===== config.mk =====
export PLATFORM = ihp-sg13g2
export DESIGN_NAME = dma_packet_framer
export DESIGN_NICKNAME = d
export VERILOG_FILES = /design/src/rtl/dma_packet_framer.sv
export SDC_FILE = /design/constraint.sdc
export NUM_CORES = 1
export LEC_CHECK = 0
export ABC_CLOCK_PERIOD_IN_PS = 2200
export BUFFER_PORTS_ARGS = -buffer_cell sg13g2_buf_2
export CORE_MARGIN = 20
export CORE_UTILIZATION = 45
export CTS_BUF_LIST = sg13g2_buf_16
export DETAILED_ROUTE_END_ITERATION = 12
export GPL_ROUTABILITY_DRIVEN = 0
export PLACE_DENSITY = 0.72
export SLEW_MARGIN = 20
export SYNTH_ARGS = -nofsm -noshare
export SYNTH_HDL_FRONTEND = slang
export SYNTH_SLANG_ARGS = --single-unit

===== constraint.sdc =====
create_clock -name clk -period 2.2 [get_ports clk]
set_input_delay 0.11 -clock clk [delete_from_list [all_inputs] [get_ports clk]]
set_output_delay 0.11 -clock clk [all_outputs]
set_load 0.02 [all_outputs]

===== src/rtl/dma_packet_framer.sv =====
// -----------------------------------------------------------------------------
// dma_packet_framer
//
// Drains every sensor payload from the multiport sensor memory when the memory
// raises SoT_to_DMA. The payload is wrapped into a single outgoing frame and
// streamed to the TX serializer byte by byte. EoT_ok_rx is pulsed once the
// last byte has been accepted.
//
// Frame layout:
//   SYNC_BYTE | SENSORS | ok_rx status | payload bytes ... | CRC[15:8] | CRC[7:0]
// The CRC-16/CCITT covers the header byte through the last payload byte. The
// sync byte is not included.
//
// Ports
//   clk            system clock, all logic on the rising edge
//   pon            asynchronous active-high reset
//   SoT_to_DMA     start-of-transfer pulse, accepted only when idle
//   rd_en          memory read issued this cycle (data valid next cycle)
//   data_from_mem  RAM read data, one cycle after rd_en
//   EoR_from_Mem   marks the rd_en of the last payload byte
//   ok_rx          per-sensor CRC-ok flags, latched at SoT
//   sink_ready     permits memory reads (keeps one FIFO slot for the in-flight read)
//   tx_data/valid/ready/last  AXI-style byte stream to the serializer
//   EoT_ok_rx      one-cycle pulse once the frame has been sent
//   busy           high from SoT acceptance until EoT_ok_rx
//   len_err        sticky payload-length / overflow error, cleared by the next SoT
// -----------------------------------------------------------------------------
module dma_packet_framer #(
  parameter int          SENSORS       = 2,
  parameter int          PAYLOAD_BYTES = 3,
  parameter logic [7:0]  SYNC_BYTE     = 8'hA5,
  parameter logic [15:0] CRC_INIT      = 16'hFFFF,
  parameter int          FIFO_DEPTH    = 4
) (
  input  logic               clk,
  input  logic               pon,
  input  logic               SoT_to_DMA,
  input  logic               rd_en,
  input  logic [7:0]         data_from_mem,
  input  logic               EoR_from_Mem,
  input  logic [SENSORS-1:0] ok_rx,
  output logic               sink_ready,
  output logic [7:0]         tx_data,
  output logic               tx_valid,
  input  logic               tx_ready,
  output logic               tx_last,
  output logic               EoT_ok_rx,
  output logic               busy,
  output logic               len_err
);

  localparam int              PTR_W   = $clog2(FIFO_DEPTH);
  localparam int              CNT_W   = PTR_W + 1;
  localparam logic [CNT_W-1:0] DEPTH_C = CNT_W'(FIFO_DEPTH);
  localparam logic [15:0]     EXP_LEN = 16'(SENSORS * PAYLOAD_BYTES);

  typedef enum logic [2:0] {
    ST_IDLE, ST_SYNC, ST_HDR, ST_STAT, ST_PAYLOAD, ST_CRC_H, ST_CRC_L, ST_DONE
  } state_e;

  // CRC-16/CCITT, polynomial 0x1021, one byte per call, MSB first.
  function automatic logic [15:0] crc16_byte(input logic [15:0] crc_in,
                                             input logic [7:0]  data);
    logic [15:0] c;
    c = crc_in ^ {data, 8'h00};
    for (int i = 0; i < 8; i++) begin
      c = c[15] ? ((c << 1) ^ 16'h1021) : (c << 1);
    end
    return c;
  endfunction

  state_e             state_q, state_d;
  logic [SENSORS-1:0] stat_q, stat_d;
  logic [15:0]        crc_q, crc_d;
  logic [15:0]        cnt_q, cnt_d;
  logic               len_err_q, len_err_d;
  logic               eor_seen_q, eor_seen_d;
  logic               rd_en_d_q, rd_en_d_d;
  logic [PTR_W-1:0]   wr_ptr_q, wr_ptr_d;
  logic [PTR_W-1:0]   rd_ptr_q, rd_ptr_d;
  logic [CNT_W-1:0]   fifo_cnt_q, fifo_cnt_d;
  logic [7:0]         fifo_mem [FIFO_DEPTH];

  logic               busy_w;
  logic               fifo_empty;
  logic [CNT_W-1:0]   fifo_free;
  logic [7:0]         fifo_head;
  logic               pop;
  logic               push;
  logic               drop;

  // busy covers SYNC..CRC_L; it is already low in the DONE cycle.
  assign busy_w     = (state_q != ST_IDLE) && (state_q != ST_DONE);
  assign fifo_empty = (fifo_cnt_q == '0);
  assign fifo_free  = DEPTH_C - fifo_cnt_q;
  assign fifo_head  = fifo_mem[rd_ptr_q];

  // A read issued now lands one cycle later. Requiring two free slots keeps
  // room for that in-flight byte.
  assign sink_ready = busy_w && !eor_seen_q && (fifo_free >= CNT_W'(2));

  // Pop frees a slot in the same cycle, so a push into a full FIFO that is
  // popping is still accepted. There is no bypass when the FIFO is empty.
  assign pop  = (state_q == ST_PAYLOAD) && !fifo_empty && tx_ready;
  assign push = rd_en_d_q && ((fifo_cnt_q != DEPTH_C) || pop);
  assign drop = rd_en_d_q && !push;

  assign busy    = busy_w;
  assign len_err = len_err_q;

  // NOTE: every signal written here gets a default first, so no path can leave
  // one unassigned and infer a latch.
  always_comb begin
    state_d    = state_q;
    stat_d     = stat_q;
    crc_d      = crc_q;
    cnt_d      = cnt_q + 16'(push);
    len_err_d  = len_err_q | drop;
    eor_seen_d = eor_seen_q | (EoR_from_Mem & busy_w);
    rd_en_d_d  = rd_en & busy_w;
    wr_ptr_d   = wr_ptr_q + PTR_W'(push);
    rd_ptr_d   = rd_ptr_q + PTR_W'(pop);
    fifo_cnt_d = fifo_cnt_q + CNT_W'(push) - CNT_W'(pop);
    tx_valid   = 1'b0;
    tx_data    = 8'h00;
    tx_last    = 1'b0;
    EoT_ok_rx  = 1'b0;

    unique case (state_q)
      ST_IDLE: begin
        if (SoT_to_DMA) begin
          state_d    = ST_SYNC;
          stat_d     = ok_rx;
          crc_d      = CRC_INIT;
          cnt_d      = '0;
          len_err_d  = 1'b0;
          eor_seen_d = 1'b0;
          wr_ptr_d   = '0;
          rd_ptr_d   = '0;
          fifo_cnt_d = '0;
        end
      end
      ST_SYNC: begin
        tx_valid = 1'b1;
        tx_data  = SYNC_BYTE;
        if (tx_ready) state_d = ST_HDR;
      end
      ST_HDR: begin
        tx_valid = 1'b1;
        tx_data  = 8'(SENSORS);
        if (tx_ready) begin
          crc_d   = crc16_byte(crc_q, tx_data);
          state_d = ST_STAT;
        end
      end
      ST_STAT: begin
        tx_valid = 1'b1;
        tx_data  = 8'(stat_q);
        if (tx_ready) begin
          crc_d   = crc16_byte(crc_q, tx_data);
          state_d = ST_PAYLOAD;
        end
      end
      ST_PAYLOAD: begin
        tx_valid = !fifo_empty;
        tx_data  = fifo_head;
        if (pop) crc_d = crc16_byte(crc_q, fifo_head);
        // Leave only when the last read has landed and has been sent.
        if (eor_seen_q && fifo_empty && !rd_en_d_q) begin
          state_d   = ST_CRC_H;
          len_err_d = len_err_d | (cnt_q != EXP_LEN);
        end
      end
      ST_CRC_H: begin
        tx_valid = 1'b1;
        tx_data  = crc_q[15:8];
        if (tx_ready) state_d = ST_CRC_L;
      end
      ST_CRC_L: begin
        tx_valid = 1'b1;
        tx_data  = crc_q[7:0];
        tx_last  = 1'b1;
        if (tx_ready) state_d = ST_DONE;
      end
      ST_DONE: begin
        EoT_ok_rx = 1'b1;
        state_d   = ST_IDLE;
      end
      default: state_d = ST_IDLE;
    endcase
  end

  // NOTE: sequential state uses non-blocking assignments only, so every flop
  // samples values from before the edge regardless of statement order.
  always_ff @(posedge clk or posedge pon) begin
    if (pon) begin
      state_q    <= ST_IDLE;
      stat_q     <= '0;
      crc_q      <= CRC_INIT;
      cnt_q      <= '0;
      len_err_q  <= 1'b0;
      eor_seen_q <= 1'b0;
      rd_en_d_q  <= 1'b0;
      wr_ptr_q   <= '0;
      rd_ptr_q   <= '0;
      fifo_cnt_q <= '0;
    end else begin
      state_q    <= state_d;
      stat_q     <= stat_d;
      crc_q      <= crc_d;
      cnt_q      <= cnt_d;
      len_err_q  <= len_err_d;
      eor_seen_q <= eor_seen_d;
      rd_en_d_q  <= rd_en_d_d;
      wr_ptr_q   <= wr_ptr_d;
      rd_ptr_q   <= rd_ptr_d;
      fifo_cnt_q <= fifo_cnt_d;
    end
  end

  // NOTE: FIFO storage has no reset. The pointers and count define which
  // entries are valid, so stale contents are never observed.
  always_ff @(posedge clk) begin
    if (push) fifo_mem[wr_ptr_q] <= data_from_mem;
  end

endmodule

===== ihp-sg13g2_excerpts/config.mk =====
# Excerpt of ihp-sg13g2/config.mk
# A value set with ?= is a default, which the design's own settings replace.
export DONT_USE_CELLS += \
sg13g2_lgcp_1 \
sg13g2_sighold \
sg13g2_slgcp_1 \
sg13g2_dfrbp_2
export IO_PLACER_V ?= Metal2
export IO_PLACER_H ?= Metal3
export MIN_ROUTING_LAYER    ?= Metal2
export MAX_ROUTING_LAYER    ?= Metal5

===== ihp-sg13g2_excerpts/tech.lef =====
# Excerpt of ihp-sg13g2/lef/sg13g2_tech.lef
LAYER Metal1
  TYPE ROUTING ;
  DIRECTION HORIZONTAL ;
  PITCH 0.42 ;
  WIDTH 0.16 ;
END Metal1
LAYER Metal2
  TYPE ROUTING ;
  DIRECTION VERTICAL ;
  PITCH 0.48 ;
  WIDTH 0.20 ;
END Metal2
LAYER Metal3
  TYPE ROUTING ;
  DIRECTION HORIZONTAL ;
  PITCH 0.42 ;
  WIDTH 0.20 ;
END Metal3
LAYER Metal4
  TYPE ROUTING ;
  DIRECTION VERTICAL ;
  PITCH 0.48 ;
  WIDTH 0.20 ;
END Metal4
LAYER Metal5
  TYPE ROUTING ;
  DIRECTION HORIZONTAL ;
  PITCH 0.42 ;
  WIDTH 0.20 ;
END Metal5
# Excerpt of ihp-sg13g2/lef/sg13g2_stdcell.lef
SITE CoreSite
  CLASS CORE ;
  SIZE 0.48 BY 3.78 ;
END CoreSite

===== ihp-sg13g2_excerpts/setRC.tcl =====
# Excerpt of ihp-sg13g2/setRC.tcl
# Resistance in kohm and capacitance in pF, per um of wire. Final timing uses extracted values instead.
set_layer_rc -layer Metal2 -resistance 2.53519E-03 -capacitance 1.69121E-04
set_layer_rc -layer Metal3 -resistance 1.54329E-03 -capacitance 1.82832E-04
set_layer_rc -layer Metal4 -resistance 6.31424E-04 -capacitance 1.66454E-04
set_layer_rc -layer Metal5 -resistance 6.84051E-04 -capacitance 8.57431E-05
set_wire_rc -signal -resistance 2.07259E-03 -capacitance 1.73072E-04
set_wire_rc -clock -resistance 2.48603E-03 -capacitance 1.44812E-04

===== ihp-sg13g2_excerpts/cells.lib =====
/* An excerpt, not the whole library; the values are those that the flow read. Cells: for some kinds
   of gate, the type with the most total area after synthesis of the first run. It also covers part
   of the worst setup path after synthesis of the first run. Some of that path's arcs have their
   delay table, with only the index points near the path's slews and loads. Other cells, attributes
   and tables are omitted. */
/* ihp-sg13g2/lib/sg13g2_stdcell_typ_1p20V_25C.lib */
library (sg13g2_stdcell_typ_1p20V_25C) {
  delay_model : table_lookup;
  capacitive_load_unit (1,pf);
  leakage_power_unit : "1pW";
  time_unit : "1ns";
  voltage_unit : "1V";
  nom_temperature : 25;
  nom_voltage : 1.2;
  operating_conditions (sg13g2_stdcell_typ_1p20V_25C) {
    process : 1;
    temperature : 25;
    voltage : 1.2;
  }
  lu_table_template (TIMING_DELAY_7x7ds1) {
    variable_1 : input_net_transition;
    variable_2 : total_output_net_capacitance;
  }
  cell (sg13g2_and2_1) {
    area : 9.072;
    pin (X) {
      direction : "output";
      function : "(A*B)";
      timing () {
        related_pin : "B";
        timing_sense : positive_unate;
        timing_type : combinational;
        cell_fall (TIMING_DELAY_7x7ds1) {
          index_1 ("0.0186, 0.0966, 0.174");
          index_2 ("0.0234, 0.039");
          values ( \
            "0.117965, 0.153018", \
            "0.155017, 0.190214", \
            "0.179861, 0.215178" \
          );
        }
      }
    }
    pin (A) {
      direction : "input";
      capacitance : 0.00254256;
    }
    pin (B) {
      direction : "input";
      capacitance : 0.00253612;
    }
  }
  cell (sg13g2_buf_8) {
    area : 23.5872;
    pin (X) {
      direction : "output";
      function : "A";
      timing () {
        related_pin : "A";
        timing_sense : positive_unate;
        timing_type : combinational;
        cell_fall (TIMING_DELAY_7x7ds1) {
          index_1 ("0.0186, 0.0966");
          index_2 ("0.001, 0.1872, 0.312");
          values ( \
            "0.0630408, 0.128584, 0.164302", \
            "0.100198, 0.166951, 0.202729" \
          );
        }
      }
    }
    pin (A) {
      direction : "input";
      capacitance : 0.00856578;
    }
  }
  cell (sg13g2_dfrbpq_1) {
    area : 48.9888;
    cell_leakage_power : 510.516;
    pin (Q) {
      direction : "output";
      function : "IQ";
    }
    pin (CLK) {
      direction : "input";
      capacitance : 0.00276968;
    }
    pin (D) {
      direction : "input";
      capacitance : 0.00141962;
    }
    pin (RESET_B) {
      direction : "input";
      capacitance : 0.00508666;
    }
    ff (IQ,IQN) {
      clear : "RESET_B'";
      clocked_on : "CLK";
      next_state : "D";
    }
  }
  cell (sg13g2_inv_1) {
    area : 5.4432;
    pin (Y) {
      direction : "output";
      function : "!(A)";
      timing () {
        related_pin : "A";
        timing_sense : negative_unate;
        timing_type : combinational;
        cell_rise (TIMING_DELAY_7x7ds1) {
          index_1 ("0.0186, 0.0966");
          index_2 ("0.0234, 0.039, 0.0648");
          values ( \
            "0.0848969, 0.128137, 0.199515", \
            "0.127379, 0.172342, 0.243951" \
          );
        }
      }
    }
    pin (A) {
      direction : "input";
      capacitance : 0.00286745;
    }
  }
  cell (sg13g2_mux2_1) {
    area : 18.144;
    cell_leakage_power : 246.339;
    pin (X) {
      direction : "output";
      function : "(!S*A0)+(S*A1)";
    }
    pin (A0) {
      direction : "input";
      capacitance : 0.00278055;
    }
    pin (A1) {
      direction : "input";
      capacitance : 0.00288461;
    }
    pin (S) {
      direction : "input";
      capacitance : 0.00505031;
    }
  }
  cell (sg13g2_nor2_1) {
    area : 7.2576;
    cell_leakage_power : 82.9235;
    pin (Y) {
      direction : "output";
      function : "!(A+B)";
      timing () {
        related_pin : "B";
        timing_sense : negative_unate;
        timing_type : combinational;
        cell_fall (TIMING_DELAY_7x7ds1) {
          index_1 ("0.0966, 0.174");
          index_2 ("0.001, 0.0234, 0.039");
          values ( \
            "0.0431965, 0.119781, 0.157191", \
            "0.0545436, 0.154157, 0.198188" \
          );
        }
      }
    }
    pin (A) {
      direction : "input";
      capacitance : 0.00304068;
    }
    pin (B) {
      direction : "input";
      capacitance : 0.00291906;
    }
  }
  cell (sg13g2_o21ai_1) {
    area : 9.072;
    cell_leakage_power : 126.64;
    pin (Y) {
      direction : "output";
      function : "!((A1+A2)*B1)";
    }
    pin (A1) {
      direction : "input";
      capacitance : 0.00337155;
    }
    pin (A2) {
      direction : "input";
      capacitance : 0.0033406;
    }
    pin (B1) {
      direction : "input";
      capacitance : 0.00320963;
    }
  }
  cell (sg13g2_xnor2_1) {
    area : 14.5152;
    cell_leakage_power : 194.767;
    pin (Y) {
      direction : "output";
      function : "!(A^B)";
    }
    pin (A) {
      direction : "input";
      capacitance : 0.00562179;
    }
    pin (B) {
      direction : "input";
      capacitance : 0.00508831;
    }
  }
}

=== Yosys cells after proc, flatten, opt, wreduce, memory -nomap -nowiden ===
Memories as Yosys holds them, arrays and structs flattened.
Cells that the tools add are included.

* Flip-flop bits (word level): 47
* Bits in writable memories: 32
* Input bits: 16
* Output and inout port bits: 14
* Word-level logic and storage cells: 146
* Memories kept: 1

* $add $sub $neg: 6
* Magnitude comparators: 1
* Equal/unequal tests: 18
* Muxes and demuxes: 56
* Bitwise operators: 32
* Reductions and logical operators: 22

{| class="wikitable"
|+ Memory list
! name !! depth !! width !! rd ports !! clocked after Yosys merged registers in !! wr ports !! line !! source
|-
| fifo_mem || 4 || 8 || 1 || 0 || 1 || 82 || <nowiki>logic [7:0] fifo_mem [FIFO_DEPTH];</nowiki>
|}

{| class="wikitable"
|+ Operators with widths
! cell !! number
|-
| $mux W13 || 24
|-
| $mux W16 || 6
|-
| $not A3 Y3 || 24
|-
| $pmux W16 S4 || 1
|-
| $pmux W8 S6 || 1
|-
| $mux W3 || 9
|-
| $pmux W3 S8 || 1
|-
| $add A16 B1 Y16 || 1
|-
| $ne A16 B3 Y1 const B || 1
|-
| $xor A16 B10 Y16 || 1
|-
| $xor A16 B16 Y16 || 1
|-
| $ne A2 B2 Y1 const B || 7
|-
| $eq A3 B3 Y1 const B || 4
|-
| $logic_and A1 B1 Y1 || 9
|-
| $mux W1 || 8
|-
| $mux W2 || 4
|-
| $reduce_and A7 Y1 || 1
|-
| $eq A3 B2 Y1 const B || 2
|-
| $logic_not A3 Y1 || 2
|-
| $ne A3 B3 Y1 const B || 2
|-
| $reduce_and A5 Y1 || 1
|-
| $reduce_or A5 Y1 || 1
|-
| $add A2 B1 Y2 || 2
|-
| $logic_not A1 Y1 || 4
|-
| 14 further kinds || 18
|}

=== Logic depth before layout (Yosys ltp) ===
Gate-level depths: netlist of the first run.
An unclocked memory read counts as a cell.

* Depth after elaboration: 20
* Depth in mapped cells: 9
* Depth with buffers taken out: 6

=== Worst setup path before layout of the first run ===
Ideal clock, no wire load.

* Path type: register -> output
* Start point: reg state_q[2]
* End point: out sink_ready
* Data arrival time: 1.063 ns
* Data required time: 2.090 ns
* Slack: 1.027 ns
* Stages on the path, launching flop included: 7
* Buffers on the path: 1
* Cell sequence: dfrbpq_1 buf_8 inv_1 nor2_1 and2_1 a21oi_1 and4_1

* Word-level cells in the longest chain between the ends: 4
* Elaborated cells on any way between the ends: 5
* Those cells by class: 1 x eq/ne; 4 x reduce/logical

{| class="wikitable"
|+ Ends and longest elaborated chain
! item !! line !! source
|-
| start: declaration || 72 || <nowiki>state_e state_q, state_d;</nowiki>
|-
| start signal: assignment || 208 || <nowiki>state_q <= state_d;</nowiki>
|-
| $ne A3 B3 Y1 / $reduce_bool A3 Y1 (equally long branches) || 93 || <nowiki>assign busy_w = (state_q != ST_IDLE) && (state_q != ST_DONE);</nowiki>
|-
| $logic_and A1 B1 Y1 * || 93 ||
|-
| net busy || 48 || <nowiki>output logic busy,</nowiki>
|-
| $logic_and A1 B1 Y1 * (2 in series) || 100 || <nowiki>assign sink_ready = busy_w && !eor_seen_q && (fifo_free >= CNT_W'(2));</nowiki>
|-
| end: declaration || 42 || <nowiki>output logic sink_ready,</nowiki>
|}

Mark *: on every way through the listed nets, which the timed path passes. The rest lies on a longest branch.

=== Worst setup path in the final report of the first run ===
* Start point: reg rd_ptr_q[1]
* End point: out tx_data[3]

* Word-level cells in the longest chain between the ends: 2

{| class="wikitable"
|+ Ends and longest elaborated chain
! item !! line !! source
|-
| start: declaration || 80 || <nowiki>logic [PTR_W-1:0] rd_ptr_q, rd_ptr_d;</nowiki>
|-
| start signal: assignment || 216 || <nowiki>rd_ptr_q <= rd_ptr_d;</nowiki>
|-
| $mem_v2 Z4 W8 || -- ||
|-
| $pmux W8 S6 || 129 || <nowiki>unique case (state_q)</nowiki>
|-
| end: declaration || 43 || <nowiki>output logic [7:0] tx_data,</nowiki>
|}

Every way passes these cells.

=== Cells and area after synthesis of the first run, for the excerpt's cell types ===
{| class="wikitable"
|+ Cells by type
! cell !! number !! area (µm²)
|-
| dfrbpq_1 || 79 || 3870.1
|-
| mux2_1 || 47 || 852.8
|-
| xnor2_1 || 42 || 609.6
|-
| nor2_1 || 46 || 333.8
|-
| o21ai_1 || 32 || 290.3
|-
| and2_1 || 17 || 154.2
|-
| buf_8 || 5 || 117.9
|-
| inv_1 || 15 || 81.6
|-
| types not in the excerpt (28) || 206 || 2409.2
|-
| all cells || 489 || 8719.7
|}

=== Cell delays on the worst setup path before layout of the first run ===
Ideal clock, no wire load.

* Path type: register -> output
* Clock arrival at the launching flip-flop: 0.0000 ns

{| class="wikitable"
|+ Arc by arc
! cell !! pins !! transitions !! input transition (ns) !! fanout !! load capacitance (pF) !! cell delay (ns)
|-
| dfrbpq_1 || CLK -> Q || rise -> fall || 0.0000 || 1 || 0.0084 || 0.1635
|-
| buf_8 || A -> X || fall -> fall || 0.0358 || 5 || 0.0141 || 0.0759
|-
| inv_1 || A -> Y || fall -> rise || 0.0216 || 9 || 0.0273 || 0.0974
|-
| nor2_1 || B -> Y || rise -> fall || 0.1169 || 3 || 0.0082 || 0.0729
|-
| and2_1 || B -> X || fall -> fall || 0.0507 || 3 || 0.0259 || 0.1388
|-
| a21oi_1 || B1 -> Y || fall -> rise || 0.0879 || 4 || 0.0282 || 0.2372
|-
| and4_1 || C -> X || rise -> rise || 0.2578 || 1 || 0.0200 || 0.2771
|}

* Data arrival time: 1.0628 ns
* Data required time: 2.0900 ns
* Slack: 1.0272 ns

==> results of run 1 <==
critical path, cell delays in order (launching register included):
cell and delay, ns:
dfrbpq_1 0.23, buf_1 0.18, buf_1 0.24, o21ai_1 0.11, a21oi_1 0.16, a21oi_1 0.11
o21ai_1 0.09, and2_1 0.10, buf_2 0.10
area by class of cell:
class	instances	share of cell area, %
sequential	79	39.4
clock buffer	17	7.85
tie	32	2.37
multi-input combinational	358	43.9
clock inverter	1	0.0554
inverter	17	1.02
timing repair buffer	65	5.36
per-stage QoR:
step | instances | setup WS (ns) | power [mW] | hold WS (ns)
6_report | 569 | 0.551 | 7.43 | 0.0508
5_1_grt | 569 | 0.398 | 7.81 | 0.0345
4_1_cts | 569 | 0.541 | 7.44 | 0.0348
3_5_place_dp | 551 | 0.692 | 5.84 | 0.272
3_3_place_gp | 551 | 0.683 | 5.75 | 0.261
2_1_floorplan | 520 | 1.03 | 5.27 | 0.197
logic make-up after synthesis:
group           after synthesis  share of synthesized area [%]
compound gates               70                           7.95
simple gates                168                           17.1
xor+xnor                     64                           10.7
buf+inv                      51                           6.08
other cells                   1                         0.0832
mux                          56                           13.7
flops                        79                           44.4
metal layers:
| layer | global-route usage, % | vias to the layer above | wire length, um |
|---|---|---|---|
| Metal5 | 0 | - | 32 |
| Metal4 | 0.0570 | 4 | 501 |
| Metal3 | 10.7 | 107 | 6810 |
| Metal2 | 17.1 | 1716 | 8070 |
| Metal1 | - | 1879 | - |
power by group through the flow:
| stage | Clock (mW) | Combinational [mW] | Sequential [mW] |
|---|---|---|---|
| after floorplan | 0 | 2.30 | 2.97 |
| after global placement | 0 | 2.65 | 3.11 |
| after detailed placement | 0 | 2.71 | 3.12 |
| after CTS | 1.60 | 2.73 | 3.11 |
| after global routing | 1.65 | 3.00 | 3.16 |
| final | 1.57 | 2.75 | 3.11 |
registers in the layout (all words and copies together) (netlist names):
register	flops
rd_ptr_q	2
rd_en_d_q	1
fifo_mem	32
len_err	1
state_q	3
wr_ptr_q	2
eor_seen_q	1
crc_q	16
stat_q	2
fifo_cnt_q	3
cnt_q	16
placed cells by master (no fill, tap or decap), drive strengths merged, types with 2 or more instances in the layout:
master,netlist,final
xor2,22,22
o21ai,32,32
nand3b,3,3
dfrbpq,79,79
nand4,3,3
a21oi,21,21
buf,34,82
a221oi,3,3
and2,17,17
a21o,6,6
xnor2,42,42
a22oi,8,8
tiehi,1,32
mux2,47,47
nor2,46,46
nor2b,9,9
nand3,21,21
nor4,10,10
nor3,13,13
mux4,9,9
nand2,27,27
or2,2,2
and4,6,6
nand2b,9,9
inv,17,18
worst max path at each step:
| stage | depth (start not counted) | slack [ns] | to |
|---|---|---|---|
| after detailed placement | 8 | 0.69 | crc_q[6] |
| after global routing | 7 | 0.40 | tx_data[1] |
| after global placement | 8 | 0.68 | crc_q[13] |
| after floorplan | 6 | 1.03 | sink_ready |
| final | 8 | 0.55 | tx_data[3] |
| after CTS | 7 | 0.54 | tx_data[1] |
==> impl_metrics.sql, run 1 <==
INSERT INTO impl_metrics (metric_group, metric, value, unit) VALUES
('logic_synthesis', 'netlist_area', '8720', 'sq um'),
('power', 'seq_power_share', '41.8', '%'),
('drt', 'vias', '3706', ''),
('drt', 'wl_per_cell', '27.1', 'um'),
('logic_synthesis', 'netlist_instances', '489', ''),
('logic_synthesis', 'yosys_warnings', '1', ''),
('critical_path', 'r2r_cells', '8', ''),
('critical_path', 'startpoint', 'rd_ptr_q[1]', ''),
('logic_synthesis', 'netlist_top_cells_area', 'dfrbpq_1, mux2_1, xnor2_1, mux4_1, nor2_1', ''),
('clocking', 'clk_path_buf_depth', '2', ''),
('sta', 'pins_over_their_fanout_limit', '1', ''),
('logic_synthesis', 'post_synth_num_cell_types', '36', ''),
('final_layout', 'layout.core_utilization', '52.0', '%'),
('power', 'netSwitchingPower', '2.24', 'mW'),
('power', 'total_leakage_power', '629', 'nW'),
('final_layout', 'nets', '586', ''),
('min_path', 'timing.hold.worst_endpoint', 'rd_en_d_q', ''),
('sta', 'min_period', '1.65', 'ns'),
('logic_synthesis', 'postSynth.topFlopCell', 'dfrbpq_1', ''),
('sta', 'fmax', '0.606', 'GHz'),
('floorplanning', 'tap-cell-count', '0', ''),
('floorplanning', 'die-width', '179', 'um'),
('power', 'netSwitchingFraction', '30.1', '%'),
('sta', 'finalSetupViolCount', '0', ''),
('drt', 'routed_wirelength', '15.4', 'mm'),
('critical_path', 'critical_path.max_fanout', '8', ''),
('global_route', 'grt_util_all_layers', '6.79', '%'),
('global_route', 'first_global_vias', '3764', ''),
('power', 'clock_power_share', '21.1', '%'),
('power', 'pwr_density_cell', '757', 'nW/um^2'),
('final_layout', 'n_fill_cell', '1029', ''),
('drt', 'drt_pre_antenna_iters', '4', ''),
('critical_path', 'critical_path.reg2reg.endpoint', 'crc_q[15]', ''),
('floorplanning', 'fp.coreArea', '18900', 'sq um'),
('critical_path', 'worst_ep_required_time', '2.09', 'ns'),
('critical_path', 'setup.reg_to_reg.worst_slack', '0.67', 'ns'),
('logic_synthesis', 'post-synth-top-area-fraction', '44.4', '%'),
('clocking', 'cts-htree-levels', '4', ''),
('outcome', 'run_status', 'finished with violations', ''),
('logic_synthesis', 'synth.yosys.seq_area_share', '44.4', '%'),
('critical_path', 'setup.worst_path.end_class', 'output port', ''),
('global_route', 'number_of_antenna_violations_at_the_first_check_in_global_routing', '0', ''),
('critical_path', 'critical_path.reg2reg.startpoint', 'state_q[1]', ''),
('min_path', 'holdPathStages', '2', ''),
('logic_synthesis', 'synth_top_cells_by_count', 'dfrbpq_1, mux2_1, nor2_1', ''),
('clocking', 'postCtsHoldBufs', '0', ''),
('floorplanning', 'num_rows', '36', ''),
('drt', 'detail-route-antenna-nets', '0', ''),
('global_route', 'grt_first_pass_wirelength', '24.7', 'mm'),
('sta', 'tightest_slew', '0.455', 'ns'),
('logic_synthesis', 'yosys_register_bits', '79', ''),
('critical_path', 'arrival', '1.54', 'ns'),
('sta', 'layout_worst_path_cycle_share', '75.0', '%'),
('floorplanning', 'ios', '30', ''),
('power', 'power_frac_comb', '37.0', '%'),
('sta', 'maxSlewViolCount', '0', ''),
('final_layout', 'n_antenna_cell', '0', ''),
('final_layout', 'syn_to_final_growth', '12.6', '%'),
('job', 'max-cap-violations', '0', ''),
('floorplanning', 'initial_standard_cell_utilization_of_the_core', '46.2', '%'),
('final_layout', 'stdcell_area', '9820', 'sq um'),
('drt', 'count_of_routing_violations_after_the_opening_detailed_route_iteration', '204', ''),
('outcome', 'failing_checks', 'fanout limit', ''),
('clocking', 'clock-sinks', '79', ''),
('power', 'power.internal', '5.19', 'mW'),
('logic_synthesis', 'synth_most_common_cell', 'dfrbpq_1', ''),
('sta', 'max_slew_margin', '81.9', '%'),
('clocking', 'cts_tree', 'built', ''),
('placement', 'place.detailed.hpwl', '12.0', 'mm'),
('final_layout', 'multiInputGateArea', '4310', 'sq um'),
('global_route', 'grt_max_degree', '17', '');
Note: power is estimated with default switching activity, not from simulation.
==> inputs of run 2 (changes only) <==
- ABC_CLOCK_PERIOD_IN_PS: 2200 -> 1420
- PLACE_DENSITY: 0.72 -> 0.75
- clock period: 2.2 -> 1.42 ns (I/O delays scaled with it)
==> run 2 against run 1 <==
  * The run still ends with fanout limit unresolved
  * Critical endpoint is now fifo_cnt_q[1]
  * Routed wire length increased by 2.9%
  * Utilization rose by 1.3 points
  * Non-clock buffer count rose by 19
  * Worst setup slack worse by 0.49 ns
  * Critical path type is now reg2reg
  * Final area is 2.6% higher
  * Sequential share of layout area decreased by 0.95 points
  * Register-to-register slack worse by 0.61 ns
  * Largest power group unchanged
  * Critical path depth is the same
  * Die area did not move
  * Final cell count grew 3.3%
  * Highest routed layer is now Metal4
==> impl_metrics.sql, run 2 (synthesis results as in run 1) <==
INSERT INTO impl_metrics (metric_group, metric, value, unit) VALUES
('outcome', 'run_status', 'finished with violations', ''),
('outcome', 'failing_checks', 'fanout limit', ''),
('placement', 'detailed_place.area', '9190', 'sq um'),
('clocking', 'cts-htree-levels', '4', ''),
('global_route', 'grt_util_metal4', '0.313', '%'),
('critical_path', 'critical_path.max_fanout', '7', ''),
('final_layout', 'stdcell_area', '10100', 'sq um'),
('floorplanning', 'tap-cell-count', '0', ''),
('critical_path', 'worst_ep_required_time', '1.51', 'ns'),
('final_layout', 'stdcell_count', '588', ''),
('drt', 'drt_pre_antenna_iters', '4', ''),
('clocking', 'path_clk_slew', '0.02', 'ns'),
('power', 'peakVddDrop', '17700', 'uV'),
('global_route', 'global_route.usage.metal2', '17.2', '%'),
('power', 'total_leakage_power', '617', 'nW'),
('clocking', 'cts_inserted_buffers', '17', ''),
('drt', 'wl_metal4', '884', 'um'),
('critical_path', 'arrival', '1.45', 'ns'),
('floorplanning', 'initial_standard_cell_utilization_of_the_core', '46.2', '%'),
('min_path', 'hp-class', 'in2reg', ''),
('drt', 'wl_per_cell', '27.0', 'um'),
('sta', 'fmax', '0.735', 'GHz'),
('drt', 'count_of_routing_violations_after_the_opening_detailed_route_iteration', '229', ''),
('sta', 'maxSlewViolCount', '0', ''),
('clocking', 'clk_path_buf_depth', '2', ''),
('sta', 'tightest_slew', '0.307', 'ns'),
('critical_path', 'critPathLaunchType', 'register', ''),
('final_layout', 'biggestRegsByFlops', 'fifo_mem: 32 flops, cnt_q: 16 flops, crc_q: 16 flops', ''),
('global_route', 'grt.metal3_usage', '11.0', '%'),
('sta', 'finalClockSkew', '0.0137', 'ns'),
('global_route', 'grt_remaining_overflow', '0', ''),
('sta', 'min_period', '1.36', 'ns'),
('power', 'power.internal', '8.18', 'mW'),
('final_layout', 'mostFrequentLayoutCell', 'dfrbpq_1', ''),
('final_layout', 'regMostFlops', 'fifo_mem', ''),
('clocking', 'cts_tree', 'built', ''),
('global_route', 'grt_max_degree', '17', ''),
('sta', 'hold-worst-slack', '0.0459', 'ns'),
('final_layout', 'layout.cells.most_common_list', 'dfrbpq_1, mux2_1, buf_2, nor2_1, xnor2_1', ''),
('floorplanning', 'ios', '30', ''),
('sta', 'finalHoldViolCount', '0', ''),
('job', 'max-cap-violations', '0', ''),
('placement', 'place.detailed.hpwl', '12.2', 'mm'),
('critical_path', 'setup.worst_path.end_class', 'register', ''),
('sta', 'finalSetupViolCount', '0', ''),
('floorplanning', 'die_area', '32100', 'sq um'),
('power', 'power_frac_comb', '38.0', '%'),
('sta', 'pins_over_their_fanout_limit', '1', ''),
('global_route', 'top_usage_layer', 'Metal2', ''),
('global_route', 'grt_first_pass_wirelength', '25.2', 'mm'),
('final_layout', 'nets', '605', ''),
('power', 'pwr_density_cell', '1160', 'nW/um^2'),
('final_layout', 'syn_to_final_growth', '15.5', '%'),
('floorplanning', 'fp.coreArea', '18900', 'sq um'),
('final_layout', 'n_fill_cell', '1026', ''),
('drt', 'detail-route-antenna-nets', '0', ''),
('power', 'netSwitchingFraction', '30.1', '%'),
('final_layout', 'largest_register_ff_count', '32', ''),
('floorplanning', 'die_h', '179', 'um'),
('drt', 'drt-vias-per-instance', '6.41', ''),
('drt', 'vias', '3767', ''),
('power', 'seq_power_share', '41.2', '%'),
('power', 'clock_power_share', '20.8', '%'),
('final_layout', 'drive_gt1_share', '13.9', '%'),
('clocking', 'clock-root-buffer', 'buf_16', ''),
('final_layout', 'n_antenna_cell', '0', ''),
('global_route', 'grt_util_all_layers', '6.96', '%'),
('global_route', 'first_global_vias', '3942', ''),
('sta', 'grt_setup_unrepaired', 'false', ''),
('power', 'netSwitchingPower', '3.52', 'mW'),
('floorplanning', 'die-width', '179', 'um'),
('drt', 'metal3_length', '7.03', 'mm'),
('critical_path', 'critPathKind', 'reg2reg', ''),
('placement', 'place.port_buffers', '29', ''),
('sta', 'layout_worst_path_cycle_share', '95.9', '%'),
('placement', 'dp.cells', '566', ''),
('clocking', 'clock-sinks', '79', ''),
('drt', 'routed_length_on_metal2', '7.94', 'mm'),
('drt', 'drc', '0', ''),
('floorplanning', 'num_rows', '36', ''),
('clocking', 'insertion_delay', '0.22', 'ns'),
('global_route', 'number_of_antenna_violations_at_the_first_check_in_global_routing', '0', ''),
('power', 'total_power', '11.7', 'mW'),
('sta', 'max_slew_margin', '87.8', '%'),
('drt', 'routed_wirelength', '15.9', 'mm');
## run 2: critical path, stage by stage, from the launching register on
cell and delay (ns):
dfrbpq_1 0.17, nor2_1 0.18, buf_2 0.17, nand3_1 0.11, buf_1 0.15, buf_1 0.15
o21ai_1 0.14, xnor2_1 0.12, nor2_1 0.05
## run 2: worst paths after layout
kind                                 endpoint  slack [ns]  depth (start not counted)         start
worst max register to register  fifo_cnt_q[1]        0.06                          8    state_q[0]
min in group asynchronous            cnt_q[8]        0.15                          2           pon
worst min-delay path               eor_seen_q        0.05                          3  EoR_from_Mem
worst min register to register     eor_seen_q        0.28                          2    eor_seen_q
worst max-delay path            fifo_cnt_q[1]        0.06                          8    state_q[0]
max in group asynchronous            crc_q[5]        0.80                          4           pon
## run 2: routing by layer
layer   vias to the layer above  part of all wire (%)
Metal1                     1922                     -
Metal2                     1727                    50
Metal3                      118                    44
Metal4                        0                   5.6
Metal5                        -                     0
## run 2: what timing repair did
action / in CTS / in global routing
setup endpoints to repair: 7 / 26
hold buffers: 1 / 0
gates resized for setup: 7 / 9
endpoints found under the hold margin: 1 / 0
pin swaps: 1 / 2
setup buffers: 1 / 2
cloned: 0 / 0
## run 2: layout make-up
| class | instances | area, sq um | share of cell area [%] |
|---|---|---|---|
| clock inverter | 1 | 5.44 | 0.0541 |
| clock buffer | 17 | 771 | 7.66 |
| timing repair buffer | 84 | 764 | 7.59 |
| sequential | 79 | 3870 | 38.5 |
| tie | 32 | 232 | 2.31 |
| inverter | 17 | 102 | 1.01 |
| multi-input combinational | 358 | 4320 | 42.9 |
## run 2: metrics by stage
stage	setup WS [ns]	TNS, ns	util, %
detailed placement	0.0216	0	48.7
floorplan	0.267	0	-
global route	0.00780	0	53.3
CTS	-0.00992	-0.0371	53.0
global placement	0.0586	0	48.7
finish	0.0589	0	53.3
## run 2: power groups by stage
stage	Combinational, mW	Clock (mW)	Sequential [mW]
6_report	4.44	2.43	4.82
5_1_grt	4.82	2.54	4.91
4_1_cts	4.39	2.46	4.82
3_5_place_dp	4.32	0	4.84
3_3_place_gp	4.22	0	4.80
2_1_floorplan	3.56	0	4.60
==> inputs of run 3 (changes only) <==
- CORE_MARGIN: 20 -> unset
==> run 3 against run 2 <==
  * Final area rose by 0.27%
  * Die area fell by 5.5%
  * Clock power is essentially flat
  * Via count up 1.4%
  * The flow still finishes with violations (fanout limit)
  * Total power rose by 0.49%
  * Largest power group unchanged
  * Final cell count is 1.0% higher
  * Register-to-register slack gained 0.05 ns
  * First-iteration DRC count up 2.2%
  * Highest routed layer is now Metal5
  * Routed wire length increased by 0.54%
==> impl_metrics.sql, run 3 (synthesis results as in run 1) <==
INSERT INTO impl_metrics (metric_group, metric, value, unit) VALUES
('clocking', 'cts_tree', 'built', ''),
('outcome', 'failing_checks', 'fanout limit', ''),
('sta', 'grt_setup_unrepaired', 'false', ''),
('final_layout', 'layout.core_utilization', '53.5', '%'),
('placement', 'place.detailed.hpwl', '12.1', 'mm'),
('placement', 'dp_worst_setup_slack', '0.0545', 'ns'),
('drt', 'routed_wirelength', '15.9', 'mm'),
('drt', 'count_of_routing_violations_after_the_opening_detailed_route_iteration', '234', ''),
('final_layout', 'layout.cells.most_common_list', 'dfrbpq_1, mux2_1, nor2_1, buf_1', ''),
('clocking', 'cts_inserted_buffers', '17', ''),
('global_route', 'grt_util_all_layers', '7.30', '%'),
('sta', 'finalWorstSetupSlack', '0.0962', 'ns'),
('floorplanning', 'die-width', '174', 'um'),
('sta', 'fmax', '0.755', 'GHz'),
('floorplanning', 'initial_standard_cell_utilization_of_the_core', '46.2', '%'),
('critical_path', 'setup.worst_path.end_class', 'output port', ''),
('sta', 'layout_worst_path_cycle_share', '93.2', '%'),
('floorplanning', 'num_rows', '36', ''),
('critical_path', 'critPathKind', 'reg2out', ''),
('sta', 'tightest_slew', '0.338', 'ns'),
('critical_path', 'chain_of_cells_forming_the_critical_path', 'buf_1, buf_1, buf_1, a21o_1, nand3_1, o21ai_1, buf_2', ''),
('sta', 'finalHoldViolCount', '0', ''),
('floorplanning', 'ios', '30', ''),
('power', 'peakVddDrop', '14000', 'uV'),
('global_route', 'grt_first_pass_wirelength', '25.5', 'mm'),
('sta', 'maxSlewViolCount', '0', ''),
('sta', 'pins_over_their_fanout_limit', '1', ''),
('drt', 'drc', '0', ''),
('floorplanning', 'fp.coreArea', '18900', 'sq um'),
('sta', 'totalNegativeSetupSlack', '0', 'ns'),
('critical_path', 'arrival', '1.25', 'ns'),
('global_route', 'number_of_antenna_violations_at_the_first_check_in_global_routing', '0', ''),
('sta', 'finalSetupViolCount', '0', ''),
('sta', 'max_slew_margin', '86.5', '%'),
('drt', 'wl_metal4', '733', 'um'),
('drt', 'metal3_length', '6.99', 'mm'),
('outcome', 'run_status', 'finished with violations', ''),
('final_layout', 'syn_to_final_growth', '15.8', '%'),
('final_layout', 'regMostFlops', 'fifo_mem', ''),
('critical_path', 'critical-path-top-cell-by-count', 'buf_1', ''),
('drt', 'drt-vias-per-instance', '6.43', ''),
('final_layout', 'biggestRegsByFlops', 'fifo_mem: 32 flops, cnt_q: 16 flops, crc_q: 16 flops', ''),
('clocking', 'cts-htree-levels', '4', ''),
('final_layout', 'nets', '611', ''),
('drt', 'drt_pre_antenna_iters', '4', ''),
('critical_path', 'critical_path.max_fanout', '7', ''),
('clocking', 'insertion_delay', '0.22', 'ns'),
('critical_path', 'timing.critical_path.slowest_cell_delay', '0.18', 'ns'),
('floorplanning', 'tap-cell-count', '0', ''),
('global_route', 'grt_max_degree', '17', ''),
('final_layout', 'drive_gt1_share', '12.8', '%'),
('power', 'total_leakage_power', '617', 'nW'),
('final_layout', 'n_antenna_cell', '0', ''),
('final_layout', 'largest_register_ff_count', '32', ''),
('placement', 'place.port_buffers', '29', ''),
('drt', 'wl_per_cell', '26.8', 'um'),
('clocking', 'clock-root-buffer', 'buf_16', ''),
('drt', 'vias', '3818', ''),
('floorplanning', 'die_h', '174', 'um'),
('sta', 'hold-worst-slack', '0.0218', 'ns'),
('critical_path', 'crit_slowest_cell', 'buf_1', ''),
('floorplanning', 'die_area', '30300', 'sq um'),
('power', 'pwr_density_cell', '1160', 'nW/um^2'),
('final_layout', 'mostFrequentLayoutCell', 'dfrbpq_1', ''),
('critical_path', 'worst_ep_required_time', '1.35', 'ns'),
('drt', 'routed_length_on_metal2', '8.19', 'mm'),
('clocking', 'clk_path_buf_depth', '2', ''),
('global_route', 'first_global_vias', '3942', ''),
('sta', 'finalClockSkew', '0.00834', 'ns'),
('job', 'max-cap-violations', '0', ''),
('global_route', 'grt_remaining_overflow', '0', ''),
('critical_path', 'critPathLaunchType', 'register', ''),
('clocking', 'path_clk_slew', '0.02', 'ns'),
('drt', 'detail-route-antenna-nets', '0', ''),
('clocking', 'clock-sinks', '79', ''),
('min_path', 'hp-class', 'in2reg', ''),
('sta', 'min_period', '1.32', 'ns');
## run 3: changes by cell type in the layout (fill, tap and decap cells not counted)
| cell | previous run | this run |
|---|---|---|
| buf_4 | 4 | 2 |
| buf_8 | 2 | 3 |
| buf_1 | 31 | 43 |
| inv_1 | 15 | 16 |
| inv_2 | 2 | 1 |
| buf_2 | 46 | 42 |
| dlygate4sd3_1 | 1 | 0 |
## run 3: worst max-delay path, delay by kind of cell (launching register included)
kind                   cells  cell delay [ns]
DFF                        1             0.17
and+or+nand+nor            1             0.08
buffers and inverters      4             0.58
AOI/OAI and AO/OA          2             0.20
## run 3: worst paths after layout
check	slack [ns]	cells past startpoint	to	startpoint
min in group asynchronous	0.23	2	rd_ptr_q[1]	pon
max in group asynchronous	0.83	4	crc_q[12]	pon
worst min-delay path	0.02	2	rd_en_d_q	rd_en
worst min register to register	0.28	2	eor_seen_q	eor_seen_q
worst max-delay path	0.1	7	tx_data[2]	state_q[2]
worst max register to register	0.11	9	crc_q[8]	state_q[0]
## run 3: power breakdown
part / internal, mW / switching (mW)
registers: 4.27 / 0.546
clock network: 1.73 / 0.712
logic: 2.19 / 2.32
## run 3: final cells by class
type                    instances  area [sq um]
tie cells                      32           232
clock buffers                  17           771
inverters                      17          99.8
flip-flops and latches         79          3870
multi-input cells             358          4320
clock inverters                 1          5.44
repair buffers                 90           793
fillers                      1011          8780
## run 3: timing repair
item                       CTS  global route
setup endpoints to repair    7            25
pin swaps                    0             3
gates cloned                 0             0
hold buffers                 0             0
gates resized for setup      8             7
setup buffers                1             9
## run 3: metal layers
layer	track usage [%]	vias to the layer above	share of wire, %
Metal2	18.5	1765	51
Metal1	-	1935	-
Metal5	0	-	0.17
Metal4	0.254	2	4.6
Metal3	11.3	116	44
## run 3: stage by stage
stage	std cells	power (mW)	area, sq um
2_1_floorplan	520	8.16	8940
3_3_place_gp	566	8.99	9180
3_5_place_dp	566	9.14	9180
4_1_cts	585	11.7	10000
5_1_grt	594	12.4	10100
6_report	594	11.8	10100
